[src/rtl/shift_unit.sv]
// Multi-cycle shifter/rotator with one single-bit step per clock and an IDLE/SHIFT/DONE handshake.
// Optional zero/negative result flags are enabled by defining SHIFT_UNIT_FLAGS_EN.
module shift_unit #(
  parameter int WIDTH = 8,
  parameter int AMT_W = 4
) (
  input  logic             alu_clk,
  input  logic             alu_rst,
  input  logic             start,
  input  logic [2:0]       operation,
  input  logic [AMT_W-1:0] amount,
  input  logic [WIDTH-1:0] in,
  input  logic             clear,
  output logic [WIDTH-1:0] out,
  output logic             carry_out,
  output logic             busy,
  output logic             done
`ifdef SHIFT_UNIT_FLAGS_EN
  ,
  output logic             zero_out,
  output logic             neg_out
`endif
);

  typedef enum logic [1:0] {S_IDLE, S_SHIFT, S_DONE} state_t;
  typedef enum logic [2:0] {
    OP_PASS = 3'b000, OP_SHL = 3'b001, OP_SHR = 3'b010, OP_SAR = 3'b011,
    OP_ROL  = 3'b100, OP_ROR = 3'b101, OP_RCL = 3'b110, OP_RCR = 3'b111
  } op_t;

  state_t           r_state, w_next_state;
  op_t              r_op;
  logic [WIDTH-1:0] r_work, w_step_work;
  logic             r_wcarry, w_step_carry;
  logic [AMT_W-1:0] r_count;
  logic             w_accept;
  logic             w_finish;

  assign w_accept = start && (r_state == S_IDLE || r_state == S_DONE);
  assign w_finish = (r_state == S_SHIFT) && (r_count == '0);
  assign busy     = (r_state == S_SHIFT);
  assign done     = (r_state == S_DONE);

  // NOTE: sequential state uses <= so every register samples pre-edge values.
  always_ff @(posedge alu_clk or posedge alu_rst) begin
    if (alu_rst) r_state <= S_IDLE;
    else         r_state <= w_next_state;
  end

  // NOTE: defaults first so no path through this block infers a latch.
  always_comb begin
    w_next_state = r_state;
    if (clear) begin
      w_next_state = S_IDLE;
    end else begin
      case (r_state)
        S_IDLE:  if (start) w_next_state = S_SHIFT;
        S_SHIFT: if (r_count == '0) w_next_state = S_DONE;
        S_DONE:  w_next_state = start ? S_SHIFT : S_IDLE;
        default: w_next_state = S_IDLE;
      endcase
    end
  end

  // One single-bit step of the captured operation; RCL/RCR rotate through the carry.
  always_comb begin
    w_step_work  = r_work;
    w_step_carry = r_wcarry;
    case (r_op)
      OP_PASS: ;
      OP_SHL: begin w_step_work = {r_work[WIDTH-2:0], 1'b0};        w_step_carry = r_work[WIDTH-1]; end
      OP_SHR: begin w_step_work = {1'b0, r_work[WIDTH-1:1]};        w_step_carry = r_work[0];       end
      OP_SAR: begin w_step_work = {r_work[WIDTH-1], r_work[WIDTH-1:1]}; w_step_carry = r_work[0];   end
      OP_ROL: begin w_step_work = {r_work[WIDTH-2:0], r_work[WIDTH-1]}; w_step_carry = r_work[WIDTH-1]; end
      OP_ROR: begin w_step_work = {r_work[0], r_work[WIDTH-1:1]};   w_step_carry = r_work[0];       end
      OP_RCL: begin w_step_work = {r_work[WIDTH-2:0], r_wcarry};    w_step_carry = r_work[WIDTH-1]; end
      OP_RCR: begin w_step_work = {r_wcarry, r_work[WIDTH-1:1]};    w_step_carry = r_work[0];       end
      default: ;
    endcase
  end

  always_ff @(posedge alu_clk or posedge alu_rst) begin
    if (alu_rst) begin
      r_op      <= OP_PASS;
      r_work    <= '0;
      r_wcarry  <= 1'b0;
      r_count   <= '0;
      out       <= '0;
      carry_out <= 1'b0;
    end else if (clear) begin
      r_work    <= '0;
      r_wcarry  <= 1'b0;
      r_count   <= '0;
      out       <= '0;
      carry_out <= 1'b0;
    end else if (w_accept) begin
      r_op     <= op_t'(operation);
      r_work   <= in;
      r_wcarry <= carry_out;
      r_count  <= amount;
    end else if (r_state == S_SHIFT) begin
      if (r_count != '0) begin
        r_work   <= w_step_work;
        r_wcarry <= w_step_carry;
        r_count  <= r_count - AMT_W'(1);
      end else begin
        out       <= r_work;
        carry_out <= r_wcarry;
      end
    end
  end

`ifdef SHIFT_UNIT_FLAGS_EN
  // Flags track the value written to out, so they update on the same edge.
  always_ff @(posedge alu_clk or posedge alu_rst) begin
    if (alu_rst) begin
      zero_out <= 1'b1;
      neg_out  <= 1'b0;
    end else if (clear) begin
      zero_out <= 1'b1;
      neg_out  <= 1'b0;
    end else if (w_finish) begin
      zero_out <= (r_work == '0);
      neg_out  <= r_work[WIDTH-1];
    end
  end
`else
  // Flag outputs are not built in this configuration.
  logic w_unused_finish;
  assign w_unused_finish = w_finish;
`endif

endmodule

[config.mk]
export PLATFORM = ihp-sg13g2
export DESIGN_NAME = shift_unit
export DESIGN_NICKNAME = d
export VERILOG_FILES = /design/src/rtl/shift_unit.sv
export SDC_FILE = /design/constraint.sdc
export NUM_CORES = 1
export LEC_CHECK = 0
export BUFFER_PORTS_ARGS = -buffer_cell sg13g2_buf_2
export CORE_ASPECT_RATIO = 1.1
export CORE_MARGIN = 20
export CORE_UTILIZATION = 50
export CTS_CLUSTER_SIZE = 8
export DETAILED_ROUTE_END_ITERATION = 12
export GPL_ROUTABILITY_DRIVEN = 0
export PLACE_DENSITY = 0.79
export SYNTH_ARGS = -nofsm -noshare
export SYNTH_HDL_FRONTEND = slang
export SYNTH_SLANG_ARGS = --single-unit
[constraint.sdc]
create_clock -name alu_clk -period 1.9 [get_ports alu_clk]
set_clock_uncertainty 0.05 [all_clocks]
set_input_delay 0.095 -clock alu_clk [delete_from_list [all_inputs] [get_ports alu_clk]]
set_output_delay 0.095 -clock alu_clk [all_outputs]
set_load 0.1 [all_outputs]
[ihp-sg13g2_excerpts/config.mk]
# Some lines of ihp-sg13g2/config.mk
# The design's config.mk overrides what is set with ?=.
export DONT_USE_CELLS += \
sg13g2_lgcp_1 \
sg13g2_sighold \
sg13g2_slgcp_1 \
sg13g2_dfrbp_2
export CORE_MARGIN ?= 17.5
export PLACE_DENSITY ?= 0.65
export MIN_ROUTING_LAYER    ?= Metal2
export MAX_ROUTING_LAYER    ?= Metal5
[ihp-sg13g2_excerpts/tech.lef]
# Some lines of ihp-sg13g2/lef/sg13g2_tech.lef
LAYER Metal2
  TYPE ROUTING ;
  DIRECTION VERTICAL ;
  PITCH 0.48 ;
  WIDTH 0.20 ;
END Metal2
LAYER Metal3
  TYPE ROUTING ;
  DIRECTION HORIZONTAL ;
  PITCH 0.42 ;
  WIDTH 0.20 ;
END Metal3
LAYER Metal4
  TYPE ROUTING ;
  DIRECTION VERTICAL ;
  PITCH 0.48 ;
  WIDTH 0.20 ;
END Metal4
LAYER Metal5
  TYPE ROUTING ;
  DIRECTION HORIZONTAL ;
  PITCH 0.42 ;
  WIDTH 0.20 ;
END Metal5
# Some lines of ihp-sg13g2/lef/sg13g2_stdcell.lef
SITE CoreSite
  CLASS CORE ;
  SIZE 0.48 BY 3.78 ;
END CoreSite
[ihp-sg13g2_excerpts/setRC.tcl]
# Some lines of ihp-sg13g2/setRC.tcl
# kohm/um and pF/um, for estimates until the routed wires are extracted.
set_layer_rc -layer Metal2 -resistance 2.53519E-03 -capacitance 1.69121E-04
set_layer_rc -layer Metal3 -resistance 1.54329E-03 -capacitance 1.82832E-04
set_layer_rc -layer Metal4 -resistance 6.31424E-04 -capacitance 1.66454E-04
set_layer_rc -layer Metal5 -resistance 6.84051E-04 -capacitance 8.57431E-05
set_wire_rc -signal -resistance 2.07259E-03 -capacitance 1.73072E-04
set_wire_rc -clock -resistance 2.48603E-03 -capacitance 1.44812E-04
[ihp-sg13g2_excerpts/cells.lib]
/* Excerpt of the cell library that the flow read, with its values unchanged. Cells: for some kinds
   of gate, the type with the most instances after synthesis of run 1. Some cells of the worst setup
   path after synthesis of run 1 are included. Some of that path's arcs have their delay table, with
   only the index points near the path's slews and loads. Everything else is left out. */
/* ihp-sg13g2/lib/sg13g2_stdcell_typ_1p20V_25C.lib */
library (sg13g2_stdcell_typ_1p20V_25C) {
  delay_model : table_lookup;
  capacitive_load_unit (1,pf);
  leakage_power_unit : "1pW";
  time_unit : "1ns";
  voltage_unit : "1V";
  nom_temperature : 25;
  nom_voltage : 1.2;
  operating_conditions (sg13g2_stdcell_typ_1p20V_25C) {
    process : 1;
    temperature : 25;
    voltage : 1.2;
  }
  lu_table_template (TIMING_DELAY_7x7ds1) {
    variable_1 : input_net_transition;
    variable_2 : total_output_net_capacitance;
  }
  cell (sg13g2_a21oi_1) {
    area : 9.072;
    cell_leakage_power : 114.477;
    pin (Y) {
      direction : "output";
      function : "!((A1*A2)+B1)";
      timing () {
        related_pin : "A2";
        timing_sense : negative_unate;
        timing_type : combinational;
        cell_fall (TIMING_DELAY_7x7ds1) {
          index_1 ("0.0186, 0.0966");
          index_2 ("0.001, 0.0234");
          values ( \
            "0.0437264, 0.138243", \
            "0.0725252, 0.175583" \
          );
        }
      }
    }
    pin (A1) {
      direction : "input";
      capacitance : 0.00301392;
    }
    pin (A2) {
      direction : "input";
      capacitance : 0.00304949;
    }
    pin (B1) {
      direction : "input";
      capacitance : 0.00287829;
    }
  }
  cell (sg13g2_buf_2) {
    area : 9.072;
    pin (X) {
      direction : "output";
      function : "A";
      timing () {
        related_pin : "A";
        timing_sense : positive_unate;
        timing_type : combinational;
        cell_fall (TIMING_DELAY_7x7ds1) {
          index_1 ("0.0186, 0.0966");
          index_2 ("0.001, 0.0468, 0.078");
          values ( \
            "0.0610477, 0.122568, 0.157706", \
            "0.0973287, 0.160149, 0.195372" \
          );
        }
      }
    }
    pin (A) {
      direction : "input";
      capacitance : 0.00261926;
    }
  }
  cell (sg13g2_dfrbpq_1) {
    area : 48.9888;
    cell_leakage_power : 510.516;
    pin (Q) {
      direction : "output";
      function : "IQ";
      timing () {
        related_pin : "CLK";
        timing_sense : non_unate;
        timing_type : rising_edge;
        cell_rise (TIMING_DELAY_7x7ds1) {
          index_1 ("0.0186, 0.0966");
          index_2 ("0.001, 0.0234");
          values ( \
            "0.156312, 0.221556", \
            "0.193883, 0.259702" \
          );
        }
      }
    }
    pin (CLK) {
      direction : "input";
      capacitance : 0.00276968;
    }
    pin (D) {
      direction : "input";
      capacitance : 0.00141962;
    }
    pin (RESET_B) {
      direction : "input";
      capacitance : 0.00508666;
    }
    ff (IQ,IQN) {
      clear : "RESET_B'";
      clocked_on : "CLK";
      next_state : "D";
    }
  }
  cell (sg13g2_inv_2) {
    area : 7.2576;
    pin (Y) {
      direction : "output";
      function : "!(A)";
      timing () {
        related_pin : "A";
        timing_sense : negative_unate;
        timing_type : combinational;
        cell_rise (TIMING_DELAY_7x7ds1) {
          index_1 ("0.0186, 0.0966, 0.174");
          index_2 ("0.078, 0.1296");
          values ( \
            "0.127549, 0.198992", \
            "0.171697, 0.243441", \
            "0.210484, 0.285225" \
          );
        }
      }
    }
    pin (A) {
      direction : "input";
      capacitance : 0.00567488;
    }
  }
  cell (sg13g2_nand2_1) {
    area : 7.2576;
    cell_leakage_power : 81.2456;
    pin (Y) {
      direction : "output";
      function : "!(A*B)";
      timing () {
        related_pin : "B";
        timing_sense : negative_unate;
        timing_type : combinational;
        cell_rise (TIMING_DELAY_7x7ds1) {
          index_1 ("0.0186, 0.0966");
          index_2 ("0.001, 0.0234");
          values ( \
            "0.0264791, 0.090237", \
            "0.0522366, 0.133473" \
          );
        }
      }
    }
    pin (A) {
      direction : "input";
      capacitance : 0.00288593;
    }
    pin (B) {
      direction : "input";
      capacitance : 0.00297812;
    }
  }
  cell (sg13g2_nand3_1) {
    area : 9.072;
    pin (Y) {
      direction : "output";
      function : "!(A*B*C)";
      timing () {
        related_pin : "C";
        timing_sense : negative_unate;
        timing_type : combinational;
        cell_fall (TIMING_DELAY_7x7ds1) {
          index_1 ("0.174, 0.3294");
          index_2 ("0.001, 0.0234");
          values ( \
            "0.099889, 0.250183", \
            "0.123249, 0.295429" \
          );
        }
      }
    }
    pin (A) {
      direction : "input";
      capacitance : 0.00287977;
    }
    pin (B) {
      direction : "input";
      capacitance : 0.00300949;
    }
    pin (C) {
      direction : "input";
      capacitance : 0.00297917;
    }
  }
}
Word level (Yosys, flattened, before mapping)
Index checks and enable logic that the tools add are counted.
{ "word_totals": {"reg_bits": 27, "inputBits": 19, "out_inout_bits": 11, "wordCells": 71} }
{ "classes": {"addsub": 1, "eq_ne": 14, "mux": 27, "n_bitwise": 1, "n_reduce_logical": 20} }
{ "ops": {"columns": ["op", "count"], "rows": [
  ["8-bit two-way mux", 8],
  ["8-bit case mux with 7 select lines", 1],
  ["4-bit two-way mux", 4],
  ["3-bit == test (second input constant)", 4],
  ["1-bit two-way mux", 9],
  ["3-bit AND reduction", 3],
  ["9-bit nonzero test", 1],
  ["4-bit nonzero test", 2],
  ["8-bit nonzero test", 1],
  ["3-bit by 2-bit == test with 1-bit output (second input constant)", 2],
  ["2-bit two-way mux", 3],
  ["3-bit inequality test (second input constant)", 2],
  ["2-bit case mux with 3 select lines", 1],
  ["2-bit AND reduction", 3],
  ["3-bit nonzero test", 2],
  ["4-bit zero test", 1],
  ["2-bit inequality test (second input constant)", 2],
  ["4-bit AND reduction", 1],
  ["4-bit OR reduction", 1],
  ["4-bit by 1-bit subtractor with 4-bit output (second input constant)", 1],
  ["3-bit by 1-bit == test with 1-bit output (second input constant)", 1],
  ["3-bit by 2-bit inequality test with 1-bit output (second input constant)", 1],
  ["3-bit OR reduction", 1],
  ["2-bit by 1-bit == test with 1-bit output (second input constant)", 1],
  ["other kinds (7)", 7]
]} }

Logic depth before layout (Yosys ltp)
Gate-level depths: netlist of run 1.
{ "logic_depth": {"ltp_word": 7, "ltp_mapped": 7, "mapped_depth_nobuf": 5} }

Worst setup path before layout of run 1
No wires, ideal clock.
{ "synth_path": {"path_type": "flip-flop to flip-flop", "from": "register r_state[0]", "to": "register carry_out", "setup_ps": 126, "t_arrival_ps": 867, "t_required_ps": 1724, "slack_ps": 857, "stages_incl_launch_ff": 7, "n_path_buf": 1, "period_less_slack_ps": 1043, "path_cell_list": "dfrbpq_1 > nand2b_2 > inv_2 > nand3_1 > buf_2 > nand2_1 > a21oi_1"} }
{ "synth_via": {"elab_cells_between_ends": 8, "classes_between": "3 x eq/ne; 5 x reduce/logical"} }
{ "synth_lines": {"columns": ["element", "line", "source"], "rows": [
  ["from (decl)", "31", "state_t r_state, w_next_state;"],
  ["from (signal assigned)", "47", "else r_state <= w_next_state;"],
  ["2-bit by 1-bit == test with 1-bit output", null, null],
  ["net busy", "16", "output logic busy,"],
  ["2-bit nonzero test (no line)", null, null],
  ["3-bit AND reduction (no line)", null, null],
  ["to (signal assigned)", "108", "carry_out <= r_wcarry;"],
  ["to (decl)", "15", "output logic carry_out,"]
]} }
The timed path passes the listed nets, and every way through them passes these cells.
A chain may end at the register's enable or synchronous reset.

Final worst setup path of run 1
{ "layout_path": {"from": "register r_count[0]", "to": "register r_work[2]"} }
{ "layout_via": {"elab_chain_cells": 3} }
{ "layout_rtl": {"columns": ["element", "line", "source"], "rows": [
  ["from (decl)", "35", "logic [AMT_W-1:0] r_count;"],
  ["from (signal assigned)", "100", "r_count <= amount;"],
  ["from (signal assigned)", "105", "r_count <= r_count - AMT_W'(1);"],
  ["4-bit nonzero test", "102", "if (r_count != '0) begin"],
  ["3-bit nonzero test (no line)", null, null],
  ["3-bit AND reduction (no line)", null, null],
  ["to (signal assigned)", "98", "r_work <= in;"],
  ["to (signal assigned)", "103", "r_work <= w_step_work;"],
  ["to (decl)", "33", "logic [WIDTH-1:0] r_work, w_step_work;"]
]} }
Every way passes these cells.

Cells and area after synthesis of run 1, for the excerpt's cell types
{ "synth_cells_by_type": {"columns": ["cell", "count", "area_um2"], "rows": [
  ["dfrbpq_1", 27, 1322.7],
  ["nand2_1", 22, 159.7],
  ["a21oi_1", 15, 136.1],
  ["nand3_1", 8, 72.6],
  ["buf_2", 6, 54.4],
  ["inv_2", 1, 7.3],
  ["other types (22)", 92, 1019.6],
  ["total", 171, 2772.3]
]} }

Slew, load and delay along the worst setup path after synthesis of run 1
No wires, ideal clock.
{ "synth_launch": {"path_type": "flip-flop to flip-flop", "launch_clock_arrival_ns": 0.0000} }
{ "synth_path_arcs": {"columns": ["cell", "pins", "edges", "input_slew_ns", "fanout", "output_load_pF", "arc_delay_ns"], "rows": [
  ["dfrbpq_1", "CLK->Q", "rise->rise", 0.0000, 5, 0.0169, 0.1936],
  ["nand2b_2", "B->Y", "rise->fall", 0.0782, 6, 0.0223, 0.0980],
  ["inv_2", "A->Y", "fall->rise", 0.0855, 7, 0.1183, 0.2214],
  ["nand3_1", "C->Y", "rise->fall", 0.2453, 1, 0.0026, 0.1219],
  ["buf_2", "A->X", "fall->fall", 0.0665, 10, 0.0286, 0.1208],
  ["nand2_1", "B->Y", "fall->rise", 0.0566, 1, 0.0031, 0.0458],
  ["a21oi_1", "A2->Y", "rise->fall", 0.0727, 1, 0.0014, 0.0656]
]} }
{ "synth_capture": {"t_arrival_ns": 0.8671, "t_required_ns": 1.7240, "slack_ns": 0.8569} }

==> impl_metrics.toml, run 1 <==
[finish]
final_area_um2 = 3110
ff_latch_area_um2 = 1320
final_cell_mix = "29 x buf_2, 27 x dfrbpq_1, 22 x nand2_1"
post-route-util = 0.613
multiInputGateArea_um2 = 1270
final_common_cell = "buf_2"
layout-drive-gt1-share = 0.200
fin_nets = 230
area_growth_pct = 12.1
antenna_cells = 0
nFillCells = 281

[sta]
setup-tns-final_ns = 0
slew_violations = 0
worst_slack_ns = 0.656
tightest_slew_ns = 0.322
rsz0062_at_grt = "false"
finalSetupViolCount = 0
drv_fanout = 0
max_slew_margin = 0.872
fmax_ghz = 0.804
finalHoldViolCount = 0
finalCritPeriodShare = 0.655
fin_crit_ns = 1.24

[logic_synthesis]
syn_avg_cell_area_um2 = 16.2
synth_cells = 171
synthesis.nets = 190
yosysWarnings = 1
ys_seq_elements = 27
ys_types = 28
syn_area_um2 = 2770
synth_top_flop_cell = "dfrbpq_1"
yosysSeqAreaShare = 0.477

[setup_path]
cp_num_buf_inv = 1
cp_slowest_stage_delay_ns = 0.32
arrival_ns = 1.28
path_class = "flip-flop to flip-flop"
crit_chain = "nor2_2, a221oi_1, buf_1, nor2b_1, nor3_2"
crit_path_start_kind = "flip-flop"
worstPathRequired_ns = 1.93
cp_top_family = "compound AO/OA/AOI/OAI gates"
critPathMaxFanout = 8
critPathSlowestCell = "a221oi_1"
endpoint_kind = "flip-flop"

[placement]
port_buffers = 29
hpwl_um = 4220
pre_cts_ws_ns = 0.686
place_area_um2 = 3010

[run]
cap_violations = 0

[global_routing]
first_global_vias = 1324
grt_usage = 0.0568
grt_max_degree = 9
grt_pass1_wl_um = 8440
grt_overflow = 0
antenna_found_initial = 0

[clock_network]
cts_setup_buffers = 0
root_buffer = "buf_4"
cts_inserted_buffers = 5
clkSinkCount = 27
clk_pin_slew_ns = 0.05
cts_tree = "built"
clock_latency_ns = 0.20
cts.path.max_buffers = 2
htree_levels = 2

[floorplan]
ioPinCount = 30
tapCellCount = 0
dieWidth_um = 111
floorplan.initialDensity = 0.547
fp.dieH_um = 118
core_area_um2 = 5070
die-area_um2 = 13100
fp-row-count = 19

[pwr]
seqPwrFrac = 0.644
power_w = 0.00137
pwr-share-comb = 0.195
p_int_w = 0.00106
p_sw_w = 0.000312
p_leak_nw = 134
swShare = 0.228
powerDensity_nw_per_um2 = 440
peakVddDrop_mv = 3.66
clkPwrFrac = 0.161

[detailed_routing]
drt_drc_violations_left = 0
metal4WireLength_um = 115
drt-metal2-wl_um = 3120
vias = 1315
drtIter0Drc = 87
metal3_wirelength_um = 2030
viasPerCell = 6.26
drt-wirelength-per-cell_um = 25.1
final_antenna_net_count = 0
dr.pass1.iters = 4
drt_wl_total_um = 5270

[run_status]
run_status = "complete, no violations"

[min_path]
hold_class = "input port to flip-flop"
path summary, 6_finish.rpt:
| path | start | to | slack (ns) | cells past startpoint |
|---|---|---|---|---|
| max | r_count[0] | r_work[2] | 0.66 | 5 |
| min | amount[3] | r_count[3] | 0.02 | 3 |
| max reg2reg | r_count[0] | r_work[2] | 0.66 | 5 |
| min reg2reg | out[0] | out[0] | 0.25 | 2 |
| max in group asynchronous | alu_rst | out[0] | 1.17 | 4 |
| min in group asynchronous | alu_rst | out[1] | 0.12 | 2 |
per-layer routing:
metal	vias to the layer above	global-route usage	part of all wire
Metal5	-	0	0
Metal4	0	0	0.022
Metal3	30	0.0787	0.38
Metal2	593	0.159	0.59
Metal1	692	-	-
kinds of logic (layout without fill, tap and decap cells):
logic type / after synthesis / in the layout / synth area share
and+or+nand+nor: 76 / 76 / 0.254
AOI/OAI and AO/OA: 34 / 34 / 0.121
DFF: 27 / 27 / 0.477
buffers and inverters: 21 / 60 / 0.0641
muxes: 12 / 12 / 0.0785
xor gates and xnor gates: 1 / 1 / 0.00524
timing repair:
item,CTS,global route
hold buffers,1,0
gates resized for setup,0,0
endpoints found under the hold margin,1,0
setup endpoints to repair,0,0
metrics by stage:
stage | cells | hold WS, ns
after global routing | 210 | 0.0262
after global placement | 203 | 0.207
after detailed placement | 203 | 0.207
final | 210 | 0.0167
after CTS | 210 | 0.0178
after floorplan | 171 | 0.141
synthesized netlist by cell type, types with 4 or more instances:
library cell | instances | area share
nand2b_1 | 4 | 0.013
dfrbpq_1 | 27 | 0.48
a21oi_1 | 15 | 0.049
o21ai_1 | 12 | 0.039
nor3_1 | 14 | 0.046
nand3_1 | 8 | 0.026
nor2_1 | 6 | 0.016
nand2_1 | 22 | 0.058
buf_2 | 6 | 0.020
mux2_1 | 12 | 0.079
inv_1 | 10 | 0.020
nor2b_1 | 9 | 0.029
power groups by stage:
| stage | logic [W] | registers [W] | clock network, W |
|---|---|---|---|
| final | 0.000267 | 0.000882 | 0.000220 |
| after global placement | 0.000256 | 0.000888 | 0 |
| after detailed placement | 0.000263 | 0.000892 | 0 |
| after global routing | 0.000288 | 0.000887 | 0.000237 |
| after floorplan | 0.000210 | 0.000894 | 0 |
| after CTS | 0.000267 | 0.000881 | 0.000223 |
tightest hold or removal path, delay by kind of cell:
family / cells / cell delay, ns
buffers and inverters: 1 / 0.06
AOI/OAI and AO/OA: 1 / 0.05
and+or+nand+nor: 1 / 0.03
layout make-up:
type / count / area share
Clock buffer: 5 / 0.0234
Clock inverter: 1 / 0.00175
Inverter: 11 / 0.0198
Multi-Input combinational cell: 123 / 0.409
Sequential cell: 27 / 0.426
Timing Repair Buffer: 43 / 0.120
sequential cells by signal, summed over array words and instances, names as in the netlist:
register and flops:
carry_out 1, r_state 2, r_wcarry 1, out 8, r_count 4, r_op 3
r_work 8
Note: power is estimated with default switching activity, not from simulation.
==> run 2: changes to the inputs <==
Settings changed: ABC_AREA from default to 1.
Clock period 1.9 ns to 1.16 ns, I/O delays scaled along.
==> impl_metrics.toml, run 2 <==
[run_status]
run_status = "complete, no violations"

[finish]
antenna_cells = 0
final_common_cell = "nand2_1"
reg_top3 = "out (8), r_work (8), r_count (4)"
layout-drive-gt1-share = 0.210
final_area_um2 = 3250
fin_nets = 270
final_cell_mix = "74 x nand2_1, 33 x buf_2, 26 x dfrbpq_1"
nFillCells = 277
area_growth_pct = 23.0
final_cells = 252

[sta]
slew_violations = 0
max_slew_margin = 0.914
tightest_slew_ns = 0.215
finalCritPeriodShare = 0.937
finalSetupViolCount = 0
fin_crit_ns = 1.09
fmax_ghz = 0.920
finalHoldViolCount = 0
drv_fanout = 0

[clock_network]
cts.path.max_buffers = 2
cts_tree = "built"
root_buffer = "buf_4"
htree_levels = 2
clkSinkCount = 27
clock_latency_ns = 0.20
clk_pin_slew_ns = 0.05
cts_inserted_buffers = 5

[logic_synthesis]
yosysWarnings = 1
syn_avg_cell_area_um2 = 13.6
ys_types = 18
synth_common_cells = "74 x nand2_1, 27 x dfrbpq_1, 23 x inv_1"
yosysSeqAreaShare = 0.500
synth_top_area_cell = "dfrbpq_1"
synth_top_flop_cell = "dfrbpq_1"
synthTopCellsByArea = "dfrbpq_1 50%, nand2_1 20%, o21ai_1 6.9%, inv_1 4.7%, nor2_1 3.3%"
synth_cells = 194
syn_area_um2 = 2640
yosysTopAreaCellShare = 0.500
synthesis.nets = 213
ys_seq_elements = 27
synth.most_common_cell = "nand2_1"

[global_routing]
grt_max_degree = 9
grt_pass1_wl_um = 7800
grt_overflow = 0
grt_usage = 0.0538
antenna_found_initial = 0
first_global_vias = 1361

[setup_path]
endpoint_kind = "flip-flop"
critPathLaunch = "clear"
r2r-end = "r_work[7]"
path_class = "input port to flip-flop"
r2r_start = "r_count[0]"
arrival_ns = 1.13
crit_path_start_kind = "input port"
reg2reg_depth = 8
worstPathRequired_ns = 1.20
critPathMaxFanout = 8
ff2ff_setup_slack_ns = 0.09

[placement]
placed_cells = 235
place_area_um2 = 3030
hpwl_um = 3600
port_buffers = 29

[min_path]
min_to = "r_count[2]"
hold_class = "input port to flip-flop"
hp-start = "amount[2]"
hold-path-cell-count = 3

[detailed_routing]
viasPerCell = 5.27
drt_drc_violations_left = 0
drtIter0Drc = 79
final_antenna_net_count = 0
drt_wl_total_um = 4690
dr.pass1.iters = 4
drt-wirelength-per-cell_um = 18.6
vias = 1329

[floorplan]
tapCellCount = 0
fp-row-count = 19
die-area_um2 = 12700
dieWidth_um = 109
floorplan.initialDensity = 0.533
ioPinCount = 30
core_area_um2 = 4960
fp.dieH_um = 116

[pwr]
peakVddDrop_mv = 20.9
p_leak_nw = 122
powerDensity_nw_per_um2 = 786

[run]
cap_violations = 0
## run 2: cell count changes after synthesis, moves of 8 or more
cell	previous run	this run
a21oi_1	15	4
o21ai_1	12	20
inv_1	10	23
mux2_1	12	0
nand2_1	22	74
nor3_1	14	0
## run 2: critical path: stages
cell	delay (ns)
dlygate4sd3_1	0.36
buf_2	0.11
a21oi_2	0.15
nand3_1	0.15
nand2_2	0.07
buf_8	0.09
inv_4	0.04
nand2_1	0.04
nand2_1	0.04
## run 2: logic make-up after synthesis
kind of cell | synth area share
xor+xnor | 0.0110
flops | 0.500
simple gates | 0.327
buf+inv | 0.0618
compound gates | 0.100
## run 2: per-layer routing
metal | global-route usage | vias up | share of wire | wire [um]
Metal1 | - | 742 | - | -
Metal2 | 0.132 | 569 | 0.54 | 2510
Metal4 | 0 | 0 | 0.015 | 70
Metal5 | 0 | - | 0 | 0
Metal3 | 0.0883 | 18 | 0.45 | 2110
## run 2: timing repair
action,in CTS,in global routing
resized for setup,0,4
endpoints found under the setup margin,0,12
hold endpoints to repair,5,0
hold buffers,5,0
setup buffers,0,4
## run 2: layout make-up
class	instances	area [um^2]	share of cell area
clock buffers	7	87.1	0.0268
inverters	24	138	0.0424
multi-input cells	140	1160	0.356
clock inverters	1	5.44	0.00167
repair buffers	53	539	0.166
flip-flops and latches	27	1320	0.407
## run 2: stage by stage
step                setup slack [ns]   util  TNS [ns]  hold slack [ns]  power, W
floorplan                    -0.0788      -     -1.05           0.0897   0.00200
global placement               0.134  0.611         0            0.175   0.00216
detailed placement             0.114  0.611         0            0.178   0.00217
CTS                           0.0492  0.646         0           0.0231   0.00256
global route                 -0.0129  0.655   -0.0129           0.0321   0.00270
finish                        0.0727  0.655         0           0.0313   0.00256
## run 2: worst max path at each step
stage | slack, ns | cells past startpoint | to
after floorplan | -0.08 | 8 | r_work[1]
after global placement | 0.13 | 7 | out[7]
after detailed placement | 0.11 | 7 | out[0]
after CTS | 0.05 | 9 | r_work[3]
after global routing | -0.01 | 8 | r_work[7]
final | 0.07 | 9 | r_work[6]
## run 2: power by group
part	internal (W)	switching, W
clock	0.000181	0.000201
sequential	0.00147	0.0000746
combinational	0.000240	0.000387
==> run 3: changes to the inputs <==
Settings changed: BUFFER_PORTS_ARGS -buffer_cell sg13g2_buf_2 to default, DONT_BUFFER_PORTS from default to 1, PLACE_DENSITY 0.79 to 0.72.
==> impl_metrics.toml, run 3 (synthesized netlist as in run 2, its figures left out) <==
[run_status]
run_status = "complete, no violations"

[setup_path]
cpMostUsedCell = "nand2_1"
cp_num_buf_inv = 3
worstPathRequired_ns = 1.20
critPathSlowestCell = "dfrbpq_2"
r2r-end = "r_work[6]"
path_class = "flip-flop to flip-flop"
crit_path_start_kind = "flip-flop"
endpoint_kind = "flip-flop"
critPathMaxFanout = 8
cp_slowest_stage_delay_ns = 0.21
cp_top_family = "buffers and inverters"
reg2reg_depth = 8
ff2ff_setup_slack_ns = 0.08
crit_chain = "inv_2, a21oi_2, buf_1, buf_1, nand2_1, o21ai_1, nand2_1, nand2_1"
r2r_start = "r_state[0]"
arrival_ns = 1.12

[placement]
place_area_um2 = 2820
hpwl_um = 3790
pre_cts_ws_ns = 0.0964
port_buffers = 0

[finish]
reg_top3 = "out (8), r_work (8), r_count (4)"
layout-drive-gt1-share = 0.103
nFillCells = 260
antenna_cells = 0
fin_nets = 260
area_growth_pct = 20.5
final_cell_mix = "73 x nand2_1, 26 x dfrbpq_1, 24 x buf_1"
final_common_cell = "nand2_1"
final_area_um2 = 3180

[pwr]
p_leak_nw = 128
powerDensity_nw_per_um2 = 800
peakVddDrop_mv = 5.48

[global_routing]
grt_pass1_wl_um = 8270
grt_util_metal2 = 0.155
first_global_vias = 1381
grt_max_degree = 9
grt_usage = 0.0582
grt_busiest_layer = "Metal2"
antenna_found_initial = 0
grt_use_metal4 = 0
grt_overflow = 0
groute.layer.metal3.usage = 0.0866

[floorplan]
core_area_um2 = 4960
fp.dieH_um = 116
die-area_um2 = 12700
fp-row-count = 19
ioPinCount = 30
floorplan.initialDensity = 0.533
dieWidth_um = 109
tapCellCount = 0

[detailed_routing]
drt_drc_violations_left = 0
viasPerCell = 5.54
dr.pass1.iters = 4
drt_wl_total_um = 4990
drt-wirelength-per-cell_um = 20.6
final_antenna_net_count = 0
vias = 1341
drtIter0Drc = 68

[sta]
hold_ws_ns = 0.0184
finalHoldViolCount = 0
max_slew_margin = 0.832
tightest_slew_ns = 0.422
setup-tns-final_ns = 0
finalCritPeriodShare = 0.933
worst_slack_ns = 0.0777
finalSetupViolCount = 0
slew_violations = 0
fmax_ghz = 0.924
rsz0062_at_grt = "false"
fin_crit_ns = 1.08
drv_fanout = 0

[clock_network]
htree_levels = 2
clkSinkCount = 27
cts.path.max_buffers = 2
clock_latency_ns = 0.20
cts_inserted_buffers = 5
cts_tree = "built"
root_buffer = "buf_4"
clk_pin_slew_ns = 0.05

[run]
cap_violations = 0

[min_path]
hold_class = "input port to flip-flop"
min_to = "r_work[7]"
hold-path-cell-count = 4
hp-start = "in[7]"
==> run 3: what timing repair did <==
action / in CTS / in global routing
setup endpoints to repair: 0 / 14
hold buffers: 15 / 0
hold endpoints to repair: 17 / 0
gates resized for setup: 0 / 5
setup buffers: 0 / 1
==> run 3: area by class of cell <==
type	count	area, um^2	share of cell area
clock buffer	7	87.1	0.0274
clock inverter	1	5.44	0.00171
inverter	24	138	0.0433
multi-input combinational	140	1160	0.366
sequential	27	1320	0.416
timing repair buffer	43	464	0.146
==> run 3: report_power, final <==
part	total, W	switching (W)	internal [W]
Clock	0.000379	0.000198	0.000181
Combinational	0.000618	0.000395	0.000223
Sequential	0.00155	0.0000759	0.00147
==> run 3: through the flow <==
step	util	cells	total power, W
6_report	0.641	242	0.00255
5_1_grt	0.641	242	0.00268
4_1_cts	0.637	241	0.00254
3_5_place_dp	0.569	218	0.00213
3_3_place_gp	0.569	218	0.00211
2_1_floorplan	-	194	0.00200
==> run 3: layer usage <==
metal   vias to the layer above  wire length, um  part of all wire
Metal1                      722                -                 -
Metal2                      593             2790              0.56
Metal3                       24             2100              0.42
Metal4                        2               94             0.019
Metal5                        -                3           0.00060
==> run 3: tightest hold or removal path, delay by kind of cell <==
kind | cells | cell delay [ns]
simple gates | 4 | 0.17
==> run 3: how the worst max path moves through the flow <==
stage / start / endpoint / depth (start not counted)
floorplan: r_state[0] / r_work[1] / 8
global placement: r_op[2] / r_work[6] / 8
detailed placement: r_op[2] / r_work[6] / 8
CTS: r_op[2] / r_work[6] / 8
global route: r_state[0] / r_work[6] / 8
finish: r_state[0] / r_work[6] / 8
